--- src/rtl/ula_ctrl.sv ---
// ula_ctrl: instruction sequencer for an external 8-bit ALU with 4 registers.
// Optional illegal-opcode trap enabled by defining ULA_CTRL_TRAP_EN.
module ula_ctrl #(
    parameter int NREGS = 4
) (
    input  logic       clk,
    input  logic       rst_n,
    input  logic       instr_valid,
    input  logic [7:0] instr,
    output logic       instr_ready,
    output logic [7:0] alu_a,
    output logic [7:0] alu_b,
    output logic [3:0] alu_sel,
    input  logic [7:0] alu_s,
    input  logic       alu_zero,
    output logic       res_valid,
    input  logic       res_ready,
    output logic [7:0] res_data,
    output logic       zero_flag,
    output logic       err
);

    typedef enum logic [2:0] {
        IDLE,
        IMM,
        EXEC,
        RESP,
        TRAP
    } state_t;

    localparam logic [3:0] OP_LAST_ALU = 4'd9;
    localparam logic [3:0] OP_LDI      = 4'd10;

    state_t     state;
    logic [7:0] regs [NREGS];
    logic [1:0] ra_q;
    logic [3:0] op;
    logic [1:0] ra;
    logic [1:0] rb;
    logic       accept;

    assign op     = instr[7:4];
    assign ra     = instr[3:2];
    assign rb     = instr[1:0];
    assign accept = instr_valid & instr_ready;

    // Handshake outputs follow the state register directly.
    assign instr_ready = (state == IDLE) || (state == IMM);
    assign res_valid   = (state == RESP);

`ifndef ULA_CTRL_TRAP_EN
    assign err = 1'b0;
`endif

    // Sequencer: decode, operand fetch, write-back and response handshake.
    always_ff @(posedge clk) begin
        if (!rst_n) begin
            state     <= IDLE;
            ra_q      <= 2'd0;
            alu_a     <= 8'h00;
            alu_b     <= 8'h00;
            alu_sel   <= 4'h0;
            res_data  <= 8'h00;
            zero_flag <= 1'b0;
            for (int i = 0; i < NREGS; i++) begin
                regs[i] <= 8'h00;
            end
`ifdef ULA_CTRL_TRAP_EN
            err <= 1'b0;
`endif
        end else begin
            case (state)
                IDLE: begin
                    if (accept) begin
                        if (op <= OP_LAST_ALU) begin
                            alu_a   <= regs[ra];
                            alu_b   <= regs[rb];
                            alu_sel <= op;
                            ra_q    <= ra;
                            state   <= EXEC;
                        end else if (op == OP_LDI) begin
                            ra_q  <= ra;
                            state <= IMM;
                        end else begin
`ifdef ULA_CTRL_TRAP_EN
                            err   <= 1'b1;
                            state <= TRAP;
`else
                            state <= IDLE;
`endif
                        end
                    end
                end
                IMM: begin
                    if (accept) begin
                        regs[ra_q] <= instr;
                        res_data   <= instr;
                        state      <= RESP;
                    end
                end
                EXEC: begin
                    regs[ra_q] <= alu_s;
                    res_data   <= alu_s;
                    zero_flag  <= alu_zero;
                    state      <= RESP;
                end
                RESP: begin
                    if (res_ready) begin
                        state <= IDLE;
                    end
                end
                TRAP: begin
                    state <= TRAP;
                end
                default: begin
                    state <= IDLE;
                end
            endcase
        end
    end

endmodule
--- config.mk ---
export PLATFORM = ihp-sg13g2
export DESIGN_NAME = ula_ctrl
export DESIGN_NICKNAME = d
export VERILOG_FILES = /design/src/rtl/ula_ctrl.sv
export SDC_FILE = /design/constraint.sdc
export NUM_CORES = 1
export LEC_CHECK = 0
export ABC_AREA = 0
export BUFFER_PORTS_ARGS = -buffer_cell sg13g2_buf_2
export CORE_MARGIN = 20
export CORE_UTILIZATION = 58
export CTS_CLUSTER_DIAMETER = 200
export DETAILED_ROUTE_END_ITERATION = 6
export GPL_TIMING_DRIVEN = 0
export PLACE_DENSITY = 0.82
export SLEW_MARGIN = 20
export SYNTH_ARGS = -nofsm -noshare
export SYNTH_HDL_FRONTEND = slang
export SYNTH_SLANG_ARGS = --single-unit
--- constraint.sdc ---
create_clock -name clk -period 1.7 [get_ports clk]
set_clock_uncertainty 0.2 [all_clocks]
set_input_delay 0.34 -clock clk [delete_from_list [all_inputs] [get_ports clk]]
set_output_delay 0.34 -clock clk [all_outputs]
set_load 0.02 [all_outputs]
# Word level (Yosys, flattened, before mapping)
# Memory sizes are Yosys's and may differ from the RTL's. A register that Yosys moved wholly into a read port is not among the register bits.
# Cells that the tools add are included.
[word_totals]
elab_cells = 50
romBits = 0
reg_bits = 18
in_bits = 21
latchBits = 0
output_inout_bits = 32
memories = 1
ram_bits = 32
[op_classes]
div_mod_pow = 0
n_shift = 0
n_eq_ne = 8
multipliers = 0
n_reduce_logical = 11
addsub = 0
n_mux = 22
bitwise_logic = 2
n_lt_le_gt_ge = 1
[memory_table]
columns = ["name", "depth", "word_bits", "read_ports", "rd_ports_with_merged_regs", "wr", "line", "source"]
rows = [
  ["regs", 4, 8, 2, 2, 4, "35", "logic [7:0] regs [NREGS];"],
]
[op_table]
columns = ["cell", "n"]
rows = [
  ["$mux 8", 3],
  ["$pmux 8 s2", 1],
  ["$pmux 3 s5", 1],
  ["$mux 1", 10],
  ["$mux 3", 3],
  ["$reduce_and 3->1", 3],
  ["$mux 2", 4],
  ["$reduce_or 8->1", 1],
  ["$eq 3x2->1 const B", 2],
  ["$eq 4x4->1 const B", 1],
  ["$le 4x4->1 const B", 1],
  ["$ne 2x2->1 const B", 2],
  ["$reduce_bool 2->1", 2],
  ["$eq 3x1->1 const B", 1],
  ["$eq 3x3->1 const B", 1],
  ["$logic_not 3->1", 1],
  ["$logic_not 1->1", 2],
  ["$ne 2x1->1 const B", 1],
  ["$reduce_and 2->1", 1],
  ["$and 1x1->1", 1],
  ["$logic_or 1x1->1", 1],
  ["$or 1x1->1", 1],
]

# Longest topological paths before layout
[depth]
word_depth = 10
ltp_mapped = 7
depth_no_buf = 4

# Worst setup path after synthesis
# No wires, ideal clock.
[synth_timing]
kind = "input to register"
from = "input instr_valid"
to = "memory regs[2][0]"
arrival_ps = 973
path_slack_ps = 397
required_time_ps = 1370
setup_ps = 130
n_path_buf = 2
cell_stages = 6
cell_sequence = "nand3b_1 a21o_1 buf_4 or3_1 buf_4 o21ai_1"
[synth_rtl]
columns = ["item", "line", "source"]
rows = [
  ["from (decl)", "8", "input logic instr_valid,"],
  ["to (decl)", "35", ""],
]

# Final worst setup path
[layout_timing]
from = "register state[2]"
to = "register alu_a[6], read port of regs"
[layout_between]
elab_chain_cells = 4
word_cells_on_any_way = 5
classes_between = "eq/ne: 1; bitwise: 1; reduce/logical: 3"
[layout_rtl]
columns = ["item", "line", "source"]
rows = [
  ["from (decl)", "34", "state_t state;"],
  ["from (signal assigned)", "58", "state <= IDLE;"],
  ["from (signal assigned)", "80", "state <= EXEC;"],
  ["from (signal assigned)", "83", "state <= IMM;"],
  ["$eq 3x1->1 or $logic_not 3->1 (tied branches)", "48, 72", ""],
  ["$logic_or 1x1->1", "48", "assign instr_ready = (state == IDLE) || (state == IMM);"],
  ["$and 1x1->1", "45", "assign accept = instr_valid & instr_ready;"],
  ["$reduce_and 3->1 (no source line) (*)", "--", ""],
  ["to (decl)", "11", "output logic [7:0] alu_a,"],
]
# Every way passes the cells marked *; elsewhere a longest branch is shown, timed or not.
# A chain may end at the register's enable or synchronous reset.

==> flow_metrics.py <==
metrics = {
    "status": {
        "outcome": "complete, but fails checks",
        "violations": "max-fanout violations",
    },
    "timing": {
        "hold_viol": 0,
        "fmax_mhz": 622,
        "setup_viol": 0,
        "fin_crit_ns": 1.61,
        "slew_violations": 0,
        "worst_pin_slew_ns": 0.410,
        "slew_headroom_pct": 83.7,
        "drv_fanout": 1,
        "fin_tns_setup_ns": 0,
        "rsz0062_at_grt": "no",
        "finalCritPeriodShare_pct": 94.6,
    },
    "synthesis": {
        "synth_compound_area_share_pct": 16.4,
        "yosys.area_share.simple_pct": 13.7,
        "synthesis.area_mm2": 0.00652,
        "ys_ff_latch": 66,
        "yosysMostFrequentCell": "o21ai_1",
        "synth.area.top_cells": "dfrbpq_1 (50%), o21ai_1 (13%), mux4_1 (9.4%)",
        "synth_cell_types": 32,
        "yosysTopAreaCellShare_pct": 49.6,
        "avgSynthCellArea_um2": 17.7,
        "yosys_warnings": 1,
        "ys.flop_type": "dfrbpq_1",
        "synth_comb_area_leader": "compound AO/OA/AOI/OAI gates",
        "synth_common_cells": "o21ai_1 (90), dfrbpq_1 (66), and2_1 (40)",
        "ys_seq_area_share_pct": 49.6,
        "yosysTopAreaCell": "dfrbpq_1",
        "synth_mux_area_share_pct": 12.4,
        "syn_inst": 369,
        "synth-xor-area-share_pct": 0,
    },
    "global_route": {
        "grt_antenna_before_repair": 0,
        "grt_pass1_wl_um": 22800,
        "grt_pass1_vias": 3332,
        "grt.total_usage_pct": 9.79,
        "grt_max_degree": 17,
        "gr-total-overflow": 0,
    },
    "clock_network": {
        "clockBufferDepth": 2,
        "cts_tree": "done",
        "cts_root_buffer": "buf_4",
        "cts_max_level": 4,
        "cts_inserted_buffers": 17,
        "path_clk_slew_ns": 0.03,
        "clock_latency_ns": 0.33,
        "cts_sinks": 66,
    },
    "drt": {
        "drt_pass1_iterations": 4,
        "num_vias": 3243,
        "ant_nets": 0,
        "drtIter0Drc": 296,
        "drc": 0,
        "routed-wl-metal3_um": 5950,
        "wire_per_inst_um": 26.7,
        "vias_per_cell": 5.91,
        "wl_metal4_um": 1200,
        "wl_metal2_um": 7440,
        "totalWireLength_um": 14700,
    },
    "pwr": {
        "power_frac_seq_pct": 57.4,
        "powerDensity_mw_per_mm2": 467,
        "leakage_nw": 212,
        "vdd_drop_max_v": 0.00396,
        "p_switching_w": 0.000739,
        "p_clk_share_pct": 30.8,
        "p_sw_share_pct": 19.2,
        "p_comb_share_pct": 11.7,
        "p_int_w": 0.00310,
    },
    "die": {
        "coreArea_mm2": 0.0108,
        "start_util_pct": 60.5,
        "io_pins": 53,
        "die_area_mm2": 0.0213,
        "num_tap_cells": 0,
        "die_h_um": 146,
        "rows": 27,
        "die_width_um": 146,
    },
    "cells_and_area": {
        "multi_input_area_mm2": 0.00277,
        "final_area_mm2": 0.00824,
        "drive_above_1_share_pct": 17.1,
        "regArea_mm2": 0.00323,
        "fin_nets": 558,
        "diodes": 0,
        "n_fill_cell": 462,
        "areaGrowthSynthToFinish_pct": 26.4,
    },
    "placed_design": {
        "dp_hpwl_um": 11300,
        "port_buffers": 48,
        "placed_area_mm2": 0.00762,
        "place_congestion": 0.473,
    },
    "flow_run": {
        "cap_violations": 0,
    },
    "worst_setup_path": {
        "cp.arrival_ns": 1.60,
        "cp_max_fo": 8,
        "start_kind": "flip-flop",
        "required_ns": 1.69,
        "path_class": "flip-flop to flip-flop",
        "critPathCaptureType": "flip-flop",
    },
    "worst_hold_path": {
        "hold_path.class": "input pin to flip-flop",
    },
}
-- timing repair --
| action | CTS | global route |
|---|---|---|
| setup buffers | 2 | 0 |
| hold endpoints to repair | 7 | 0 |
| setup endpoints to repair | 8 | 14 |
| hold buffers | 7 | 0 |
| gates resized for setup | 3 | 3 |
-- per-layer routing --
layer | GRT usage, % | vias to the layer above | part of all wire, %
Metal1 | - | 1632 | -
Metal2 | 25.9 | 1430 | 51
Metal3 | 14.2 | 172 | 41
Metal4 | 0.539 | 9 | 8.2
Metal5 | 0 | - | 0.52
-- power by group through the flow --
stage / clock, W / sequential (W) / combinational [W]
after floorplan: 0 / 0.00224 / 0.000259
after global placement: 0 / 0.00223 / 0.000388
after detailed placement: 0 / 0.00223 / 0.000425
after CTS: 0.00121 / 0.00221 / 0.000440
after global routing: 0.00127 / 0.00221 / 0.000487
final: 0.00119 / 0.00221 / 0.000450
-- layout make-up --
| class | count | area share, % |
|---|---|---|
| sequential | 66 | 39.2 |
| multi-input combinational | 240 | 33.7 |
| timing repair buffer | 84 | 9.49 |
| tie | 67 | 5.90 |
| clock buffer | 17 | 4.76 |
| buffer | 32 | 4.12 |
| inverter | 29 | 1.92 |
| clock inverter | 14 | 0.925 |
-- stage by stage --
step | hold slack, ns | instances | power, W | worst slack, ns | util, %
after floorplan | 0.124 | 434 | 0.00250 | 0.397 | -
after global placement | 0.0744 | 482 | 0.00261 | 0.135 | 68.9
after detailed placement | 0.0795 | 509 | 0.00265 | -0.141 | 70.7
after CTS | 0.0107 | 549 | 0.00385 | 0.0252 | 76.4
after global routing | 0.000872 | 549 | 0.00397 | 0.00517 | 76.5
final | 0.0146 | 549 | 0.00384 | 0.0911 | 76.5
-- cells by family after synthesis --
kind of cell / count (synthesis)
buf+inv: 61
mux: 27
compound gates: 115
other cells: 2
simple gates: 98
flops: 66
-- cells in the final DEF (no fill, tap or decap), types with 7 or more instances in the layout --
cell type,synthesis,layout
dfrbpq_1,66,66
buf_4,8,11
buf_1,13,36
nand3_1,19,19
buf_8,2,18
and2_1,40,40
inv_1,29,43
dlygate4sd3_1,0,7
o21ai_1,90,90
buf_2,9,61
nand2_1,14,14
tiehi,1,66
mux4_1,16,16
a21oi_1,18,18
mux2_1,11,11
-- path summary, 6_finish.rpt --
kind | startpoint | to | slack [ns] | cells after the start
max | state[2] | alu_a[6] | 0.09 | 11
max reg2reg | state[2] | alu_a[6] | 0.09 | 11
min | rst_n | zero_flag | 0.01 | 3
min reg2reg | alu_b[1] | alu_b[1] | 0.08 | 2
-- critical path, stage by stage, from the launching register on --
cell and delay, ns:
dfrbpq_1 0.20, buf_8 0.08, buf_2 0.12, nor2_2 0.08, nand3_1 0.05, buf_4 0.10, buf_4 0.09, buf_4 0.11
buf_2 0.10, buf_2 0.12, nand3_1 0.12, o21ai_1 0.08
-- sequential cells by signal, summed over array words and instances (netlist names) --
signal / cells
regs: 32
alu_a: 8
alu_b: 8
res_data: 8
alu_sel: 4
state: 3
ra_q: 2
zero_flag: 1
Power figures use the tool's default switching activity.
